==> config.mk <==
export PLATFORM = ihp-sg13g2
export DESIGN_NAME = qif_tick_scheduler
export DESIGN_NICKNAME = d
export VERILOG_FILES = /design/src/rtl/qif_tick_scheduler_pkg.sv /design/src/rtl/qif_tick_scheduler_update_core.sv /design/src/rtl/qif_tick_scheduler.sv
export SDC_FILE = /design/constraint.sdc
export NUM_CORES = 1
export LEC_CHECK = 0
export BUFFER_PORTS_ARGS = -buffer_cell sg13g2_buf_2
export CAP_MARGIN = 5
export CORE_AREA = 20 20 204 207
export DETAILED_ROUTE_END_ITERATION = 8
export DIE_AREA = 0 0 224 227
export MAX_ROUTING_LAYER = Metal4
export PLACE_DENSITY_LB_ADDON = 0.2
export SYNTH_ARGS = -nofsm -noshare
export SYNTH_HDL_FRONTEND = slang
export SYNTH_SLANG_ARGS = --single-unit
==> constraint.sdc <==
create_clock -name clk -period 3.3 [get_ports clk]
set_input_delay 0.495 -clock clk [delete_from_list [all_inputs] [get_ports clk]]
set_output_delay 0.495 -clock clk [all_outputs]
set_load 0.05 [all_outputs]
==> src/rtl/qif_tick_scheduler_pkg.sv <==
// Shared types, defaults and the saturating helper for the QIF tick scheduler.
package qif_pkg;

    typedef logic signed [7:0]  vmem_t;
    typedef logic signed [10:0] acc_t;

    localparam vmem_t V_TH_DEFAULT    = 8'sd50;
    localparam vmem_t V_RESET_DEFAULT = -8'sd20;

    typedef enum logic [2:0] {
        IDLE,
        FETCH,
        UPDATE,
        EMIT,
        DONE
    } sched_state_t;

    // Clamp an 11-bit signed sum into the 8-bit membrane range.
    function automatic vmem_t sat8(input acc_t x);
        if (x > 11'sd127) begin
            return 8'sd127;
        end else if (x < -11'sd128) begin
            return -8'sd128;
        end else begin
            return vmem_t'(x[7:0]);
        end
    endfunction

endpackage

==> src/rtl/qif_tick_scheduler_update_core.sv <==
// qif_update_core: combinational single-neuron QIF step (threshold/reset or
// saturating quadratic integrate). Refractory ports exist only when
// QIF_SCHED_REFRACTORY_EN is defined.
module qif_update_core
    import qif_pkg::*;
#(
    parameter vmem_t V_TH    = V_TH_DEFAULT,
    parameter vmem_t V_RESET = V_RESET_DEFAULT
`ifdef QIF_SCHED_REFRACTORY_EN
    , parameter logic [1:0] REFRACT_CYC = 2'd2
`endif
) (
    input  logic signed [7:0] v,
    input  logic signed [7:0] i_syn,
`ifdef QIF_SCHED_REFRACTORY_EN
    input  logic [1:0]        refr,
    output logic [1:0]        refr_next,
`endif
    output logic signed [7:0] v_next,
    output logic              spike
);

    acc_t v_x;
    acc_t vs_x;
    acc_t i_x;
    acc_t sum;

    // Threshold test first; otherwise V + (V>>>3)^2 + (I>>>2), saturated.
    always_comb begin
        v_x    = acc_t'(v);
        vs_x   = acc_t'(v >>> 3);
        i_x    = acc_t'(i_syn >>> 2);
        sum    = v_x + vs_x * vs_x + i_x;
        v_next = sat8(sum);
        spike  = 1'b0;
`ifdef QIF_SCHED_REFRACTORY_EN
        refr_next = '0;
        if (refr != 2'd0) begin
            v_next    = V_RESET;
            refr_next = refr - 2'd1;
        end else if (v >= V_TH) begin
            v_next    = V_RESET;
            spike     = 1'b1;
            refr_next = REFRACT_CYC;
        end
`else
        if (v >= V_TH) begin
            v_next = V_RESET;
            spike  = 1'b1;
        end
`endif
    end

endmodule

==> src/rtl/qif_tick_scheduler.sv <==
// qif_tick_scheduler: sweeps one QIF update core across N_NEURONS virtual
// neurons per tick, fetching I_syn per neuron and emitting spike events on a
// valid/ready stream. Optional per-neuron refractory counters are enabled by
// the macro QIF_SCHED_REFRACTORY_EN. rst_n is a synchronous active-high reset.
module qif_tick_scheduler
    import qif_pkg::*;
#(
    parameter int unsigned      N_NEURONS = 16,
    parameter int unsigned      IDX_W     = $clog2(N_NEURONS),
    parameter logic signed [7:0] V_TH     = V_TH_DEFAULT,
    parameter logic signed [7:0] V_RESET  = V_RESET_DEFAULT
`ifdef QIF_SCHED_REFRACTORY_EN
    , parameter int unsigned    REFRACT_CYC = 2
`endif
) (
    input  logic                    clk,
    input  logic                    rst_n,
    input  logic                    tick_start,
    output logic                    busy,
    output logic                    tick_done,
    output logic                    isyn_req,
    output logic [IDX_W-1:0]        isyn_idx,
    input  logic                    isyn_valid,
    input  logic signed [7:0]       isyn_data,
    output logic                    spike_valid,
    output logic [IDX_W-1:0]        spike_idx,
    input  logic                    spike_ready,
    input  logic [IDX_W-1:0]        rd_idx,
    output logic signed [7:0]       rd_vmem
);

    sched_state_t     state;
    sched_state_t     state_next;
    logic [IDX_W-1:0] idx;
    logic [IDX_W-1:0] idx_next;
    logic             last;
    logic             upd_en;
    vmem_t            isyn_q;
    vmem_t            vmem [N_NEURONS];
    vmem_t            v_next;
    logic             spike;
`ifdef QIF_SCHED_REFRACTORY_EN
    logic [1:0]       refr [N_NEURONS];
    logic [1:0]       refr_next;
`endif

    assign last      = (idx == IDX_W'(N_NEURONS - 1));
    assign isyn_idx  = idx;
    assign spike_idx = idx;

    qif_update_core #(
        .V_TH        (V_TH),
        .V_RESET     (V_RESET)
`ifdef QIF_SCHED_REFRACTORY_EN
        , .REFRACT_CYC (2'(REFRACT_CYC))
`endif
    ) u_core (
        .v         (vmem[idx]),
        .i_syn     (isyn_q),
`ifdef QIF_SCHED_REFRACTORY_EN
        .refr      (refr[idx]),
        .refr_next (refr_next),
`endif
        .v_next    (v_next),
        .spike     (spike)
    );

    // FSM state and neuron index register.
    always_ff @(posedge clk) begin
        if (rst_n) begin
            state <= IDLE;
            idx   <= '0;
        end else begin
            state <= state_next;
            idx   <= idx_next;
        end
    end

    // Next-state, index advance and handshake outputs.
    always_comb begin
        state_next  = state;
        idx_next    = idx;
        upd_en      = 1'b0;
        busy        = 1'b1;
        tick_done   = 1'b0;
        isyn_req    = 1'b0;
        spike_valid = 1'b0;
        case (state)
            IDLE: begin
                busy = 1'b0;
                if (tick_start) begin
                    state_next = FETCH;
                    idx_next   = '0;
                end
            end
            FETCH: begin
                isyn_req = 1'b1;
                if (isyn_valid) begin
                    state_next = UPDATE;
                end
            end
            UPDATE: begin
                upd_en = 1'b1;
                if (spike) begin
                    state_next = EMIT;
                end else if (last) begin
                    state_next = DONE;
                end else begin
                    idx_next   = idx + IDX_W'(1);
                    state_next = FETCH;
                end
            end
            EMIT: begin
                spike_valid = 1'b1;
                if (spike_ready) begin
                    if (last) begin
                        state_next = DONE;
                    end else begin
                        idx_next   = idx + IDX_W'(1);
                        state_next = FETCH;
                    end
                end
            end
            DONE: begin
                tick_done  = 1'b1;
                state_next = IDLE;
            end
            default: state_next = IDLE;
        endcase
    end

    // I_syn capture and state-array write-back.
    always_ff @(posedge clk) begin
        if (rst_n) begin
            isyn_q <= '0;
            for (int unsigned n = 0; n < N_NEURONS; n++) begin
                vmem[n] <= V_RESET;
`ifdef QIF_SCHED_REFRACTORY_EN
                refr[n] <= '0;
`endif
            end
        end else begin
            if (state == FETCH && isyn_valid) begin
                isyn_q <= isyn_data;
            end
            if (upd_en) begin
                vmem[idx] <= v_next;
`ifdef QIF_SCHED_REFRACTORY_EN
                refr[idx] <= refr_next;
`endif
            end
        end
    end

    // Debug read port; out-of-range addresses read as zero.
    always_comb begin
        rd_vmem = '0;
        if (32'(rd_idx) < N_NEURONS) begin
            rd_vmem = vmem[rd_idx];
        end
    end

endmodule

# Yosys cells after proc, flatten, opt, wreduce, memory -nomap -nowiden
# Memories as Yosys holds them, arrays and structs flattened. A register that Yosys moved wholly into a read port is not among the register bits.
# Cells that the tools add are included.
# word_totals
ff_bits	15
ramBits	128
wordCells	56
memories	1
# memory_table
memory	words	word_bits	rd	rd_ports_with_merged_regs	wr	line_no	source
vmem	16	8	2	1	16	qif_tick_scheduler.sv:39	vmem_t vmem [N_NEURONS];
# classes
add_sub_neg	3
n_mul	1
n_lt_le_gt_ge	3
eq_ne	9
mux	30
reduce_logical	6
# op_table
op	count
$mux 8	4
$mux 4	7
$mux 3	5
$mux 1	12
$pmux 3 s4	1
$pmux 4 s3	1
$add 11x6->11	1
$add 8x10->11	1
$gt 11x8->1 const B	1
$lt 11x8->1 const B	1
$mul 5x5->10	1
$ge 8x7->1 const B	1
$ne 2x2->1 const B	4
$reduce_or 8->1	1
$eq 3x2->1 const B	2
$add 4x1->4 const B	1
$eq 4x4->1 const B	1
$reduce_and 4->1	1
$eq 3x1->1 const B	1
$eq 3x3->1 const B	1
$logic_not 3->1	1
$reduce_and 3->1	1
$reduce_bool 3->1	1
$logic_and 1x1->1	1

# Depth between registers and ports, before layout
# Gate-level depths: netlist of run 1.
# depth
word_depth	8
depth_mapped	21

# By module
# A second synthesis of run 1 with hierarchy kept.
# unflattened
cells_unflattened	892
hier_area_um2	17064.8
# modules_own_cells
module	n_inst	cells_per_inst	area_per_inst_um2	seq_area_each_um2
qif_tick_scheduler	1	723	15374.0	7201.4
qif_update_core	1	169	1690.8	0.0

# Least setup slack after synthesis of run 1
# Ideal clock, no wire load.
# synth_path
path_kind	reg2reg
from	reg (tool-made name)
to	mem vmem[0][6] (netlist name)
setup_time_ps	122
arrival_time_ps	2364
slack_ps	815
stages_incl_launch_ff	19
path_cell_list	dfrbpq_1 buf_16 buf_16 mux4_1 mux4_1 buf_8 and4_1 mux2_1 a221oi_1 xnor2_1 a22oi_1 buf_4 nor4_2 or4_1 buf_2 nand4_1 buf_4 buf_16 mux2_1
# synth_rtl
element	line_no
to (decl)	qif_tick_scheduler.sv:39

==> metrics.yaml, run 1 <==
outcome:
  status: "finished with violations"
  failed_checks: "max-fanout violations"
power:
  p_per_area_nw_per_um2: 314
  combPwrFrac_pct: 32.6
  power_frac_clock_pct: 31.9
  leakagePower_uw: 0.904
  power.switching_uw: 1990
  seq_power_share_pct: 35.5
  ir_drop_v: 0.0112
  p_int_uw: 4620
  switching_share_pct: 30.1
yosys:
  synth.avg_cell_area_um2: 19.0
  synth_top_area_cell: "dfrbpq_1"
  ys_warn_count: 1
  synth.yosys.seq_area_share_pct: 38.8
  synth_area_leaders: "dfrbpq_1, mux4_1, mux2_1, or2_1, o21ai_1"
  synth.distinct_cells: 35
  syn_area_um2: 18300
  yosysMostFrequentCell: "dfrbpq_1"
  yosys-top-cells-count: "dfrbpq_1, mux2_1, or2_1"
  ys_seq_elements: 145
  syn_inst: 965
  yosysTopAreaCellShare_pct: 38.8
  synth-main-ff-cell: "dfrbpq_1"
place:
  dp_hpwl_um: 28400
  portBuffers: 34
  place.gp.congestion: 0.611
worst_setup_path:
  timing.rr.end: "vmem[5][1]$_SDFFCE_PN0P_"
  rrSetupSlack_ps: 180
  cp-end-kind: "register"
  critPathKind: "reg -> reg"
  r2r_cells: 16
  required_ps: 3510
  startpoint_type: "register"
  cp.arrival_ps: 3330
  path_max_fanout: 8
floorplan:
  dieArea_um2: 50800
  ios: 37
  tap_cells: 0
  die_h_um: 227
  rows: 48
  coreArea_um2: 33400
  die_w_um: 224
  start_util_pct: 54.8
global_routing:
  gr-usage-all-layers_pct: 13.8
  use_metal2_pct: 25.0
  first_global_vias: 8153
  grt_overflow_total: 0
  grt_busiest_layer: "Metal2"
  grt_max_degree: 17
  antenna_found_initial: 0
  gr-usage-metal3_pct: 15.4
  grt_util_metal4_pct: 0.514
  grt_pass1_wl_um: 57900
routing:
  wl_per_cell_um: 30.6
  drt-vias-per-instance: 6.55
  wl_um: 37700
  route.vias.total: 8063
  drt-initial-drc-count: 592
  antenna_left: 0
  dr.pass1.iters: 4
  remaining_drc_errors: 0
finish:
  regArea_um2: 7100
  multi_input_area_um2: 9730
  nets: 1235
  fill_cells: 1634
  final_util_pct: 63.1
  area_growth_pct: 15.1
  antennaDiodeCount: 0
  layout-drive-gt1-share_pct: 9.10
sta:
  fin_crit_sh_pct: 94.5
  finalSetupViolCount: 0
  finalSetupTns_ps: 0
  slew_headroom_pct: 73.4
  fmax_mhz: 321
  post-route-min-period_ps: 3120
  tightest_slew_ps: 667
  slew_violations: 0
  skew_ps: 9.47
  drv_fanout: 1
  finalHoldViolations: 0
cts:
  cts_hold_buf: 0
  cts_tree: "done"
  cts_root_buf: "buf_8"
  htree_levels: 5
  ctsLongestPathBuffers: 3
  path_clk_slew_ps: 30
  cts_sinks: 145
  clk_latency_ps: 370
  numCtsBuffers: 49
hold_path:
  min_path_cells: 3
  min_to: "isyn_q[5]$_SDFFE_PP0P_"
  min_from: "isyn_data[5]"
  hp-class: "in -> reg"
flow_run:
  cap_viol_max_count: 0
how the worst max path moves through the flow:
stage               cells after the start                        to  slack [ps]     start
floorplan                              18  vmem[0][6]$_SDFFCE_PN1P_         810  register
global route                           14  vmem[0][2]$_SDFFCE_PN1P_          -2  register
finish                                 16  vmem[5][1]$_SDFFCE_PN0P_         180  register
CTS                                    15  vmem[6][1]$_SDFFCE_PN0P_         210  register
global placement                       15  vmem[6][1]$_SDFFCE_PN0P_         230  register
detailed placement                     15  vmem[6][1]$_SDFFCE_PN0P_         210  register
worst max-delay path, cell delays in order (launching register included):
cell,delay [ps]
dfrbpq_1,310
buf_2,190
buf_2,170
mux4_1,280
mux4_1,270
nand2_2,100
nand2_1,70
nor4_1,180
a221oi_1,110
a21o_1,170
a22oi_1,250
nor4_2,120
nor3_1,190
o21ai_1,180
buf_8,120
buf_1,150
o21ai_1,120
sequential cells by signal (all words and copies together), names as in the netlist, named ones only:
name	count
isyn_idx	4
isyn_q	6
state	3
vmem	128
logic make-up after synthesis:
| logic type | after synthesis | share of synthesized area [%] |
|---|---|---|
| AO/OA/AOI/OAI | 159 | 8.48 |
| multiplexers | 178 | 26.4 |
| XOR/XNOR | 14 | 1.11 |
| other | 1 | 0.0397 |
| buffers and inverters | 143 | 7.93 |
| flip-flops | 145 | 38.8 |
| AND/OR/NAND/NOR | 325 | 17.2 |
per-layer routing:
metal	vias to the layer above	wire length (um)
Metal2	3762	19800
Metal1	4073	-
Metal3	228	16400
Metal5	-	0
Metal4	0	1510
timing repair:
action / 4_1_cts / 5_1_grt
resized for setup: 0 / 1
setup buffers: 0 / 2
setup endpoints to repair: 0 / 21
layout by cell type, fill, tap and decap left out, types with 13 or more instances in the layout:
| master | count |
|---|---|
| nand3_1 | 33 |
| nor2_1 | 24 |
| mux4_1 | 80 |
| tiehi | 145 |
| nand4_1 | 14 |
| nand3b_1 | 48 |
| inv_1 | 41 |
| buf_2 | 49 |
| buf_8 | 35 |
| xnor2_1 | 13 |
| mux2_1 | 98 |
| a21oi_1 | 43 |
| dfrbpq_1 | 145 |
| nor3_1 | 14 |
| nand2b_1 | 13 |
| buf_16 | 16 |
| buf_1 | 119 |
| or2_1 | 92 |
| nand2_1 | 39 |
| o21ai_1 | 85 |
layout make-up:
| cell class | instances | share of cell area (%) |
|---|---|---|
| multi-input cells | 676 | 46.2 |
| flip-flops and latches | 145 | 33.8 |
| clock buffers | 49 | 7.15 |
| inverters | 26 | 0.673 |
| clock inverters | 15 | 0.388 |
| repair buffers | 175 | 6.79 |
| tie cells | 145 | 5.00 |
through the flow:
| step | cells | cell area, um^2 | setup slack [ps] | total power, uW | hold slack (ps) |
|---|---|---|---|---|---|
| 2_1_floorplan | 1109 | 19300 | 815 | 4270 | 284 |
| 3_3_place_gp | 1165 | 19400 | 233 | 4460 | 302 |
| 3_5_place_dp | 1165 | 19400 | 208 | 4460 | 306 |
| 4_1_cts | 1229 | 21000 | 213 | 6580 | 289 |
| 5_1_grt | 1231 | 21000 | -2.16 | 6930 | 293 |
| 6_report | 1231 | 21000 | 181 | 6610 | 298 |
power groups by stage:
| stage | Sequential, uW | Combinational, uW | Clock (uW) |
|---|---|---|---|
| global route | 2350 | 2360 | 2210 |
| CTS | 2350 | 2100 | 2120 |
| detailed placement | 2370 | 2090 | 0 |
| finish | 2350 | 2150 | 2110 |
| global placement | 2360 | 2100 | 0 |
| floorplan | 2350 | 1920 | 0 |
Power figures use the tool's default switching activity.
==> run 2: changes to the inputs <==
--- a/config.mk
+++ b/config.mk
@@ -7,9 +7,9 @@
 export LEC_CHECK = 0
 export BUFFER_PORTS_ARGS = -buffer_cell sg13g2_buf_2
 export CAP_MARGIN = 5
-export CORE_AREA = 20 20 204 207
+export CORE_AREA = 20 20 239 177
 export DETAILED_ROUTE_END_ITERATION = 8
-export DIE_AREA = 0 0 224 227
+export DIE_AREA = 0 0 259 197
 export MAX_ROUTING_LAYER = Metal4
 export PLACE_DENSITY_LB_ADDON = 0.2
 export SYNTH_ARGS = -nofsm -noshare
==> metrics.yaml, run 2 (synthesized netlist as in run 1, its figures left out) <==
outcome:
  failed_checks: "max-fanout violations"
  status: "finished with violations"
global_routing:
  grt_pass1_wl_um: 58400
  grt_overflow_total: 0
  antenna_found_initial: 0
  gr-usage-all-layers_pct: 13.7
  grt_max_degree: 17
  first_global_vias: 8275
sta:
  grt_setup_unrepaired: "false"
  finalHoldViolations: 0
  tightest_slew_ps: 511
  post-route-min-period_ps: 3100
  slew_headroom_pct: 79.6
  fmax_mhz: 323
  slew_violations: 0
  skew_ps: 7.82
  fin_crit_sh_pct: 93.9
  finalSetupTns_ps: 0
  drv_fanout: 1
  finalSetupViolCount: 0
power:
  leakagePower_uw: 0.879
  p_per_area_nw_per_um2: 319
  ir_drop_v: 0.00541
finish:
  nets: 1233
  final_cell_mix: "tiehi, dfrbpq_1, buf_1, mux2_1, or2_1"
  antennaDiodeCount: 0
  final_util_pct: 64.0
  largest_reg_flops: 128
  top_register: "vmem"
  final_common_cell: "tiehi"
  area_growth_pct: 15.5
  layout-drive-gt1-share_pct: 9.60
  fin_cells: 1229
  design_area_um2: 21100
cts:
  cts_tree: "done"
  cts_sinks: 145
  numCtsBuffers: 49
  clk_latency_ps: 380
  ctsLongestPathBuffers: 3
  cts_root_buf: "buf_8"
  path_clk_slew_ps: 20
  htree_levels: 5
routing:
  wl_per_cell_um: 31.4
  dr.pass1.iters: 4
  wl_um: 38500
  remaining_drc_errors: 0
  drt-vias-per-instance: 6.53
  antenna_left: 0
  drt-initial-drc-count: 446
  route.vias.total: 8030
place:
  dp.cells: 1160
  placedInstanceArea_um2: 19500
  portBuffers: 34
  place.gp.congestion: 0.610
  dp_hpwl_um: 28900
worst_setup_path:
  cp.arrival_ps: 3350
  critPathKind: "reg -> reg"
  startpoint_type: "register"
  timing.critical_path.cells: "buf_2 -> nor2b_1 -> a221oi_1 -> o21ai_1 -> buf_4 -> buf_1 -> and4_1 -> a22oi_1 -> a221oi_1 -> xnor2_1 -> o21ai_1 -> buf_1 -> o21ai_1 -> a22oi_1 -> o21ai_1 -> buf_8 -> buf_1 -> mux2_1"
  cpPeakStageDelay_ps: 300
  path_max_fanout: 8
  critPathBufInv: 6
  required_ps: 3550
  cp-end-kind: "register"
  critPathTopFamily: "compound AO/OA/AOI/OAI gates"
  crit_top_cell: "o21ai_1"
  cp_slowest_cell: "dfrbpq_1"
floorplan:
  dieArea_um2: 51000
  die_h_um: 197
  start_util_pct: 55.4
  coreArea_um2: 33000
  rows: 40
  tap_cells: 0
  die_w_um: 259
  ios: 37
flow_run:
  cap_viol_max_count: 0
hold_path:
  hp-class: "in -> reg"
-- run 2: cell types whose count changed in the layout (fill, tap and decap cells not counted), sizes merged --
cell	before	now
buf	224	222
-- run 2: repair_timing --
action | 4_1_cts | 5_1_grt
gates resized for setup | 0 | 5
endpoints found under the setup margin | 0 | 117
setup buffers | 0 | 5
hold buffers | 0 | 0
-- run 2: worst register-to-register path: stages (launching register included) --
cell,delay [ps]
dfrbpq_1,300
buf_2,190
nor2b_1,150
a221oi_1,150
o21ai_1,140
buf_4,140
buf_1,170
and4_1,200
a22oi_1,80
a221oi_1,160
xnor2_1,180
o21ai_1,170
buf_1,140
o21ai_1,140
a22oi_1,110
o21ai_1,140
buf_8,110
buf_1,160
mux2_1,140
-- run 2: layout make-up --
type                       count  area [um^2]
clock buffer                  49         1500
clock inverter                15         81.6
fill                        1634        11900
inverter                      26          142
multi-input combinational    676         9740
sequential                   145         7110
tie                          145         1050
timing repair buffer         173         1500
-- run 2: report_power, final --
part	switching [uW]	internal, uW	total (uW)
registers	40.7	2320	2360
logic	1340	943	2280
clock network	654	1450	2100
-- run 2: layer usage --
layer | part of all wire, % | track usage [%] | vias to the layer above | wire length (um)
Metal3 | 48 | 17.5 | 226 | 18300
Metal4 | 3.9 | 0.194 | 0 | 1510
Metal1 | - | - | 4060 | -
Metal5 | 0 | - | - | 0
Metal2 | 49 | 22.7 | 3744 | 18700
-- run 2: worst paths after layout --
kind	start	to	slack [ps]	depth (start not counted)
min reg2reg	vmem[0][0]$_SDFFCE_PN0P_	vmem[0][0]$_SDFFCE_PN0P_	310	2
min	isyn_data[2]	isyn_q[2]$_SDFFE_PP0P_	300	3
max reg2reg	register	vmem[4][7]$_SDFFCE_PN1P_	200	18
max	register	vmem[4][7]$_SDFFCE_PN1P_	200	18
-- run 2: through the flow --
step | total power [uW] | worst slack, ps | hold WS, ps
after floorplan | 4270 | 815 | 284
after global placement | 4570 | 113 | 297
after detailed placement | 4600 | 64.9 | 302
after CTS | 6700 | 41.9 | 277
after global routing | 7040 | 8.34 | 270
final | 6750 | 201 | 296
==> run 3: changes to the inputs <==
--- a/config.mk
+++ b/config.mk
@@ -11,7 +11,7 @@
 export DETAILED_ROUTE_END_ITERATION = 8
 export DIE_AREA = 0 0 259 197
 export MAX_ROUTING_LAYER = Metal4
-export PLACE_DENSITY_LB_ADDON = 0.2
+export PLACE_DENSITY = 0.73
 export SYNTH_ARGS = -nofsm -noshare
 export SYNTH_HDL_FRONTEND = slang
 export SYNTH_SLANG_ARGS = --single-unit
==> metrics.yaml, run 3 (synthesized netlist as in run 1, its figures left out) <==
outcome:
  failed_checks: "max-fanout violations"
  status: "finished with violations"
sta:
  slew_headroom_pct: 79.0
  drv_fanout: 1
  finalHoldViolations: 0
  fmax_mhz: 320
  fin_crit_sh_pct: 94.7
  slew_violations: 0
  post-route-min-period_ps: 3120
  tightest_slew_ps: 528
  finalWorstSetupSlack_ps: 176
  skew_ps: 10.1
  whs_ps: 291
  finalSetupTns_ps: 0
  finalSetupViolCount: 0
  grt_setup_unrepaired: "false"
global_routing:
  antenna_found_initial: 0
  gr-usage-all-layers_pct: 13.8
  first_global_vias: 8225
  grt_max_degree: 17
  grt_overflow_total: 0
  grt_pass1_wl_um: 58600
finish:
  final_util_pct: 63.6
  final_cell_mix: "tiehi, dfrbpq_1, buf_1, mux2_1, or2_1"
  regArea_um2: 7110
  multi_input_area_um2: 9730
  nets: 1229
  largest_reg_flops: 128
  fin_cells: 1225
  layout-drive-gt1-share_pct: 9.22
  antennaDiodeCount: 0
  top_register: "vmem"
  final_common_cell: "tiehi"
  area_growth_pct: 14.9
  fill_cells: 1578
power:
  power_frac_clock_pct: 31.6
  leakagePower_uw: 0.896
  seq_power_share_pct: 35.1
  p_int_uw: 4660
  ir_drop_v: 0.00343
  power.switching_uw: 2020
  switching_share_pct: 30.3
  combPwrFrac_pct: 33.3
  p_per_area_nw_per_um2: 318
worst_setup_path:
  path_max_fanout: 8
  crit_top_cell: "o21ai_1"
  required_ps: 3550
  critPathTopFamily: "compound AO/OA/AOI/OAI gates"
  critPathBufInv: 4
  cp_slowest_cell: "dfrbpq_1"
  cpPeakStageDelay_ps: 320
  rrSetupSlack_ps: 180
  cp.arrival_ps: 3370
  startpoint_type: "register"
  critPathKind: "reg -> reg"
  timing.critical_path.cells: "buf_4 -> mux4_1 -> o21ai_1 -> a21o_1 -> a21oi_1 -> mux2_1 -> a221oi_1 -> xnor2_1 -> a22oi_1 -> buf_2 -> o21ai_1 -> a22oi_1 -> o21ai_1 -> buf_8 -> buf_1 -> mux2_1"
  cp-end-kind: "register"
place:
  portBuffers: 34
  place.gp.congestion: 0.609
  dp_hpwl_um: 28500
  dp.cells: 1154
  pre_cts_slack_ps: 127
cts:
  ctsLongestPathBuffers: 3
  path_clk_slew_ps: 30
  htree_levels: 5
  cts_hold_buf: 0
  numCtsBuffers: 49
  cts_sinks: 145
  cts_root_buf: "buf_8"
  clk_latency_ps: 380
  cts_tree: "done"
floorplan:
  start_util_pct: 55.4
  dieArea_um2: 51000
  ios: 37
  die_w_um: 259
  coreArea_um2: 33000
  rows: 40
  tap_cells: 0
  die_h_um: 197
hold_path:
  hp-class: "in -> reg"
routing:
  antenna_left: 0
  drt-vias-per-instance: 6.57
  dr_wl_metal4_um: 1110
  wl_metal3_um: 18800
  route.vias.total: 8045
  dr.pass1.iters: 5
  remaining_drc_errors: 0
  wl_um: 38500
  wl_per_cell_um: 31.5
  drt-initial-drc-count: 460
  wl_metal2_um: 18700
flow_run:
  cap_viol_max_count: 0
## run 3: changes by cell type in the layout (fill, tap and decap cells not counted), sizes merged
cell  delta
buf      -4
## run 3: what timing repair did
action	in CTS	in global routing
endpoints found under the setup margin	0	118
setup buffers	0	7
resized for setup	0	5
## run 3: final cells by class
| cell class | instances | area share, % |
|---|---|---|
| clock buffer | 49 | 7.16 |
| clock inverter | 15 | 0.389 |
| inverter | 26 | 0.674 |
| multi-input combinational | 676 | 46.3 |
| sequential | 145 | 33.8 |
| tie | 145 | 5.01 |
| timing repair buffer | 169 | 6.66 |
## run 3: layer usage
layer   vias up  share of wire (%)  global-route usage [%]
Metal5        -                  0                       -
Metal4        0                2.9                   0.160
Metal3      193                 49                    17.7
Metal2     3792                 48                    22.5
Metal1     4060                  -                       -
## run 3: through the flow
stage / total power [uW] / cell area [um^2]
6_report: 6680 / 21000
5_1_grt: 6960 / 21000
4_1_cts: 6640 / 20900
3_5_place_dp: 4520 / 19400
3_3_place_gp: 4500 / 19400
2_1_floorplan: 4270 / 19300
## run 3: worst register-to-register path, stage delays in order (launching register included)
cell and delay, ps:
dfrbpq_1 320, buf_4 220, mux4_1 290, o21ai_1 100, a21o_1 230, a21oi_1 140, mux2_1 140, a221oi_1 190
xnor2_1 200, a22oi_1 170, buf_2 140, o21ai_1 140, a22oi_1 100, o21ai_1 180, buf_8 130, buf_1 170
mux2_1 140
## run 3: worst paths after layout
check                             from                   endpoint  depth (start not counted)
max                           register   vmem[7][7]$_SDFFCE_PN1P_                         16
min                       isyn_data[7]     isyn_q[7]$_SDFFE_PP0P_                          3
max reg2reg                   register   vmem[7][7]$_SDFFCE_PN1P_                         16
min reg2reg  vmem[14][1]$_SDFFCE_PN0P_  vmem[14][1]$_SDFFCE_PN0P_                          2
## run 3: power groups by stage
stage	clock network, uW	registers (uW)	logic, uW
6_report	2110	2350	2220
4_1_cts	2120	2350	2170
5_1_grt	2210	2350	2390
3_3_place_gp	0	2360	2130
3_5_place_dp	0	2360	2160
2_1_floorplan	0	2350	1920
